File: src/rtl/vdac_gamma_lut.sv
// Per-channel gamma lookup for a VDAC: a 2-cycle pixel pipeline with three transfer modes and
// runtime-writable tables that are reloaded with a saturating linear ramp after every reset.
module vdac_gamma_lut #(
    parameter int unsigned IN_W      = 5,
    parameter int unsigned OUT_W     = 8,
    parameter int unsigned NCH       = 3,
    parameter int unsigned FULL_CODE = 24
) (
    input  logic                                     clk_i,
    input  logic                                     rst_i,
    input  logic [1:0]                               mode_i,
    input  logic                                     blank_i,
    input  logic                                     in_vld_i,
    input  logic [NCH*IN_W-1:0]                      in_data_i,
    output logic                                     out_vld_o,
    output logic [NCH*OUT_W-1:0]                     out_data_o,
    input  logic                                     wr_en_i,
    input  logic [((NCH > 1) ? $clog2(NCH) : 1)-1:0] wr_ch_i,
    input  logic [IN_W-1:0]                          wr_addr_i,
    input  logic [OUT_W-1:0]                         wr_data_i,
    output logic                                     wr_rdy_o,
    output logic                                     init_done_o
);

    localparam int unsigned Depth = 2 ** IN_W;
    localparam int unsigned PW    = IN_W + OUT_W;
    localparam logic [PW-1:0]   MaxCodeW = PW'({OUT_W{1'b1}});
    localparam logic [PW-1:0]   FullW    = PW'(FULL_CODE);
    localparam logic [IN_W-1:0] AddrMax  = '1;

    typedef enum logic {
        StInit,
        StRun
    } state_e;

    // Product is formed at IN_W+OUT_W bits so it can never overflow before the clamp.
    function automatic logic [OUT_W-1:0] lin_f(input logic [IN_W-1:0] a);
        logic [PW-1:0] prod;
        logic [PW-1:0] quo;
        logic [OUT_W-1:0] res;
        prod = PW'(a) * MaxCodeW;
        quo  = prod / FullW;
        if (quo > MaxCodeW) begin
            res = '1;
        end else begin
            res = quo[OUT_W-1:0];
        end
        return res;
    endfunction

    state_e            state_q, state_d;
    logic [IN_W-1:0]   init_addr_q, init_addr_d;

    logic [OUT_W-1:0]  lut_q [NCH][Depth];

    logic                 s1_vld_q;
    logic                 s1_blank_q;
    logic [1:0]           s1_mode_q;
    logic [NCH*IN_W-1:0]  s1_data_q;

    logic                 out_vld_q;
    logic [NCH*OUT_W-1:0] out_data_q, out_data_d;

    logic                 run;
    logic                 init_we;
    logic                 user_we;
    logic [31:0]          wr_ch_ext;
    logic [OUT_W-1:0]     init_val;

    assign run         = (state_q == StRun);
    assign init_we     = (state_q == StInit);
    assign wr_ch_ext   = 32'(wr_ch_i);
    // Writes to a non-existent channel are silently discarded.
    assign user_we     = wr_en_i && run && (wr_ch_ext < NCH);
    assign init_val    = lin_f(init_addr_q);

    assign wr_rdy_o    = run;
    assign init_done_o = run;
    assign out_vld_o   = out_vld_q;
    assign out_data_o  = out_data_q;

    always_ff @(posedge clk_i or posedge rst_i) begin
        if (rst_i) begin
            state_q     <= StInit;
            init_addr_q <= '0;
        end else begin
            state_q     <= state_d;
            init_addr_q <= init_addr_d;
        end
    end

    always_comb begin
        state_d     = state_q;
        init_addr_d = init_addr_q;
        case (state_q)
            StInit: begin
                init_addr_d = init_addr_q + 1'b1;
                if (init_addr_q == AddrMax) begin
                    state_d = StRun;
                end
            end
            StRun: begin
                state_d = StRun;
            end
        endcase
    end

    // Table RAM: no reset, the INIT sweep rewrites every entry after each reset.
    always_ff @(posedge clk_i) begin
        for (int unsigned c = 0; c < NCH; c++) begin
            if (init_we) begin
                lut_q[c][init_addr_q] <= init_val;
            end else if (user_we && (wr_ch_ext == c)) begin
                lut_q[c][wr_addr_i] <= wr_data_i;
            end
        end
    end

    always_ff @(posedge clk_i or posedge rst_i) begin
        if (rst_i) begin
            s1_vld_q   <= 1'b0;
            s1_blank_q <= 1'b0;
            s1_mode_q  <= 2'b00;
            s1_data_q  <= '0;
        end else begin
            s1_vld_q   <= in_vld_i;
            s1_blank_q <= blank_i;
            s1_mode_q  <= mode_i;
            s1_data_q  <= in_data_i;
        end
    end

    // The table read is combinational, so a same-edge write is seen only by the next pixel.
    always_comb begin
        logic [IN_W-1:0]  pix_x;
        logic [OUT_W-1:0] pix_y;
        out_data_d = '0;
        pix_x      = '0;
        pix_y      = '0;
        for (int unsigned c = 0; c < NCH; c++) begin
            pix_x = s1_data_q[c*IN_W +: IN_W];
            case (s1_mode_q)
                2'b01:   pix_y = OUT_W'(pix_x) << (OUT_W - IN_W);
                2'b10:   pix_y = lin_f(pix_x);
                default: pix_y = lut_q[c][pix_x];
            endcase
            out_data_d[c*OUT_W +: OUT_W] = pix_y;
        end
        if (s1_blank_q || !run) begin
            out_data_d = '0;
        end
    end

    always_ff @(posedge clk_i or posedge rst_i) begin
        if (rst_i) begin
            out_vld_q  <= 1'b0;
            out_data_q <= '0;
        end else begin
            out_vld_q  <= s1_vld_q;
            out_data_q <= out_data_d;
        end
    end

endmodule

File: config.mk
export PLATFORM = asap7
export DESIGN_NAME = vdac_gamma_lut
export DESIGN_NICKNAME = d
export VERILOG_FILES = /design/src/rtl/vdac_gamma_lut.sv
export SDC_FILE = /design/constraint.sdc
export NUM_CORES = 2
export LEC_CHECK = 0
export ABC_AREA = 1
export BUFFER_PORTS_ARGS = -buffer_cell BUFx2_ASAP7_75t_R
export CELL_PAD_IN_SITES_DETAIL_PLACEMENT = 0
export CELL_PAD_IN_SITES_GLOBAL_PLACEMENT = 2
export CORE_ASPECT_RATIO = 0.8
export CORE_MARGIN = 1.5
export CORE_UTILIZATION = 45
export CORNER = WC
export DETAILED_ROUTE_END_ITERATION = 10
export PLACE_DENSITY_LB_ADDON = 0.1
export SLEW_MARGIN = 20
export SYNTH_ARGS = -nofsm -noshare
export SYNTH_HDL_FRONTEND = slang
export SYNTH_SLANG_ARGS = --single-unit
File: constraint.sdc
# times in ps, capacitances in fF
create_clock -name clk_i -period 1770 [get_ports clk_i]
set_input_delay 354 -clock clk_i [delete_from_list [all_inputs] [get_ports clk_i]]
set_output_delay 354 -clock clk_i [all_outputs]
set_load 3 [all_outputs]
==> flow_summary.yaml <==
setup_path:
  setup_slack_of_the_most_critical_reg_to_reg_path_ps: 797
  arrival_ps: 1080
  critPathRequiredTime_ps: 1877
  crit_family: "simple AND/OR/NAND/NOR gates"
  worst_path_cell_trace: "BUFx2 > NOR2x1 > AND2x2 > AO21x1 > XOR2x2 > NAND2x1 > NAND3x1 > NAND2x1 > INVx2 > AOI21x1 > OAI21x1 > NAND2x1 > AND2x2 > AO21x1 > AOI21x1"
  worstPathMaxFanout: 27
  critical_path.slowest_cell: "DFFASRHQNx1_ASAP7_75t_R"
  cpPeakStageDelay_ps: 161
  most_frequent_cp_cell: "NAND2x1_ASAP7_75t_R"
  critical_path_class: "flop to flop"
  critPathBufInv: 2
  endpoint_kind: "flop"
  worst_setup_path_start_kind: "flop"
logic_synthesis:
  warnings_synthesis: 1
  synth_area_leader_cell: "DFFHQNx1_ASAP7_75t_R"
  synth.cell_area_um2: 625
  leading_cell_types_by_count_after_synthesis: "768 x DFFHQNx1_ASAP7_75t_R, 658 x NOR2x1_ASAP7_75t_R, 582 x INVx1_ASAP7_75t_R, 525 x BUFx2_ASAP7_75t_R, 370 x OR3x1_ASAP7_75t_R"
  synthDistinctLibCells: 45
  synthArstFlopShare_pct: 6.11
  seq_area_frac_synth_pct: 38.9
  synth-seq-cells: 818
  synth_top_area_cells: "DFFHQNx1_ASAP7_75t_R 36%, NOR2x1_ASAP7_75t_R 9.2%, BUFx2_ASAP7_75t_R 6.1%"
  netlist.area_leader.share_pct: 35.8
  synthCells: 5099
  yosysMostFrequentCell: "DFFHQNx1_ASAP7_75t_R"
  dominant_register_cell_in_the_synthesized_netlist: "DFFHQNx1_ASAP7_75t_R"
  syn_avg_cell_area_um2: 0.123
floorplan:
  die-width_um: 44.7
  core_um2: 1370
  floorplan.io_pins: 64
  dieArea_um2: 1620
  die_boundary_height_um: 36.3
  placement_rows: 122
  start_util_pct: 45.6
clock_network:
  clkLatencyLatePin_ps: 155
  ctsRootBufferMaster: "BUFx8_ASAP7_75t_R"
  htree_num_levels: 2
  cts_made_buffers: 48
  cts.sink_count: 818
  tritoncts_clock_tree: "built"
  holdBufCountCts: 0
  postCtsResizedCells: 0
  clkTransAtPathRegs_ps: 25
  cts_max_path_buffers: 3
  setup_repair_bufs_after_cts: 0
run_status:
  status: "finished, final reports clean"
placement:
  placement.io_buffers: 63
  hpwlAfterDp_um: 13100
  placed_cells_incl_taps: 5063
  replace_congestion: 0.610
  worst_setup_slack_before_clock_tree_synthesis_ps: 748
timing:
  worstMarginPinSlew_ps: 259
  maximum_clock_frequency_mhz: 1030
  unrepaired_setup_endpoints_after_global_routing: "false"
  slew_viol_final: 0
  setup_viol: 0
  fin_ws_ps: 797
  timing.final.hold_violations: 0
  setup-tns-final_ps: 0
  fin_crit_sh_pct: 54.9
  slew-limit-headroom_pct: 19.2
  fin_crit_ps: 973
  worst_clock_skew_ps: 18.5
finish:
  finish.utilization_pct: 46.1
  area.growth.synth_to_final_pct: 1.19
  antennaDiodeCount: 0
  nFillCells: 7109
  final_net_count: 4862
  instances_no_fill: 5165
  drive_gt1_share_pct: 15.4
route:
  wl_m3_um: 8850
  num_vias: 46842
  initialDrtViolationCount: 1355
  detail_route.wl_per_cell_um: 3.80
  detail_route.drc_violations: 0
  detail_route.wirelength_um: 19600
  detail_route.vias_per_cell: 9.07
  antenna_violating_nets_left: 0
  routed-wl-m4_um: 2080
  detail_route.first_pass.iterations: 5
  wl_m2_um: 8320
power_and_ir_drop:
  switching_share_pct: 26.9
  power.leakage_nw: 7620
  p_switching_mw: 0.257
  intPower_mw: 0.690
  powerDensity_nw_per_um2: 1510
  logic_pwr_share_pct: 15.7
  seq_power_share_pct: 49.3
  clock_network_power_share_pct: 35.0
  worst_ir_drop_on_vdd_v: 0.000826
global_route:
  grt-ovfl-total: 0
  grt_max_degree: 100
  grt_pass1_vias: 37802
  grt_first_pass_wirelength_um: 26900
  groute.usage.overall_pct: 13.9
worst_hold_path:
  holdCritPathClass: "flop to flop"
flow_run:
  drv_cap: 0
==> final timing paths <==
kind                         startpoint       endpoint  depth (start not counted)
max                        s1_data_q[1]  out_data_o[4]                         15
min                            s1_vld_q      out_vld_o                          1
max reg2reg                s1_data_q[1]  out_data_o[4]                         15
min reg2reg                    s1_vld_q      out_vld_o                          1
max in group asynchronous         rst_i  s1_data_q[12]                          3
min in group asynchronous         rst_i      out_vld_o                          2
==> worst register-to-register path, stage by stage (launching register included) <==
cell and delay, ps:
DFFASRHQNx1_ASAP7_75t_R 161, BUFx2_ASAP7_75t_R 129, NOR2x1_ASAP7_75t_R 149, AND2x2_ASAP7_75t_R 71, AO21x1_ASAP7_75t_R 41, XOR2x2_ASAP7_75t_R 64, NAND2x1_ASAP7_75t_R 20, NAND3x1_ASAP7_75t_R 45
NAND2x1_ASAP7_75t_R 39, INVx2_ASAP7_75t_R 24, AOI21x1_ASAP7_75t_R 18, OAI21x1_ASAP7_75t_R 22, NAND2x1_ASAP7_75t_R 36, AND2x2_ASAP7_75t_R 42, AO21x1_ASAP7_75t_R 43, AOI21x1_ASAP7_75t_R 23
==> stage by stage <==
stage	area, um^2	total power, mW	hold slack, ps
after floorplan	627	0.609	67.2
after global placement	608	0.631	69.1
after detailed placement	608	0.631	69.0
after CTS	628	0.952	69.0
after global routing	632	0.975	71.4
final	632	0.955	67.7
==> layout make-up <==
type,count,area [um^2],area share (%)
Tie cell,50,2.19,0.346
Tap cell,306,8.92,1.41
Clock buffer,74,18.6,2.95
Inverter,602,27.2,4.31
Timing Repair Buffer,171,17.0,2.69
Sequential cell,818,243,38.4
Clock inverter,11,1.17,0.184
Multi-Input combinational cell,3133,314,49.7
==> cell usage in the layout, fill, tap and decap left out, types with 7 or more instances in the layout <==
cell type / count
NOR2x2_ASAP7_75t_R: 7
DFFASRHQNx1_ASAP7_75t_R: 50
NOR2x1_ASAP7_75t_R: 658
BUFx2_ASAP7_75t_R: 124
AOI22x1_ASAP7_75t_R: 16
AO22x1_ASAP7_75t_R: 43
BUFx3_ASAP7_75t_R: 17
BUFx4f_ASAP7_75t_R: 11
TIEHIx1_ASAP7_75t_R: 50
INVx2_ASAP7_75t_R: 17
AO32x1_ASAP7_75t_R: 236
NAND2x1_ASAP7_75t_R: 322
OAI22x1_ASAP7_75t_R: 100
DFFHQNx1_ASAP7_75t_R: 768
OA21x2_ASAP7_75t_R: 169
OAI21x1_ASAP7_75t_R: 81
INVx1_ASAP7_75t_R: 569
OR3x1_ASAP7_75t_R: 370
BUFx5_ASAP7_75t_R: 14
INVx4_ASAP7_75t_R: 11
INVx3_ASAP7_75t_R: 10
AND3x1_ASAP7_75t_R: 194
AOI21x1_ASAP7_75t_R: 115
AND4x1_ASAP7_75t_R: 13
NAND2x2_ASAP7_75t_R: 13
OA22x2_ASAP7_75t_R: 8
XOR2x2_ASAP7_75t_R: 11
BUFx16f_ASAP7_75t_R: 52
AO21x1_ASAP7_75t_R: 339
BUFx6f_ASAP7_75t_R: 10
AND2x2_ASAP7_75t_R: 161
BUFx10_ASAP7_75t_R: 8
NAND3x1_ASAP7_75t_R: 8
OR4x1_ASAP7_75t_R: 11
OA211x2_ASAP7_75t_R: 77
AO221x1_ASAP7_75t_R: 161
==> layer usage <==
metal	part of all wire, %	track usage (%)
M7	0.025	0.0377
M5	1.8	1.66
M6	0.046	0
M3	45	26.1
M2	42	36.5
M4	11	3.41
==> state kept, by name, summed over array words and instances, names as in the netlist <==
name / cells
init_addr_q: 5
init_done_o: 1
lut_q: 768
out_data_o: 24
out_vld_o: 1
s1_blank_q: 1
s1_data_q: 15
s1_mode_q: 2
s1_vld_q: 1
==> power by group through the flow <==
stage	Sequential (mW)	Clock [mW]	Combinational, mW
2_1_floorplan	0.482	0	0.127
3_3_place_gp	0.484	0	0.147
3_5_place_dp	0.484	0	0.147
4_1_cts	0.470	0.334	0.147
5_1_grt	0.471	0.347	0.157
6_report	0.470	0.334	0.150
==> cells by family (layout without fill, tap and decap cells) <==
| family | after synthesis | after routing | share of synthesized area (%) |
|---|---|---|---|
| AND/OR/NAND/NOR | 1764 | 1764 | 25.1 |
| other | 1 | 50 | 0.00700 |
| adder cells (fa/ha/maj) | 2 | 2 | 0.0537 |
| flip-flops | 818 | 818 | 38.9 |
| AO/OA/AOI/OAI | 1349 | 1349 | 24.7 |
| buffers and inverters | 1147 | 858 | 10.8 |
| XOR/XNOR | 18 | 18 | 0.464 |
Power figures use the tool's default switching activity.
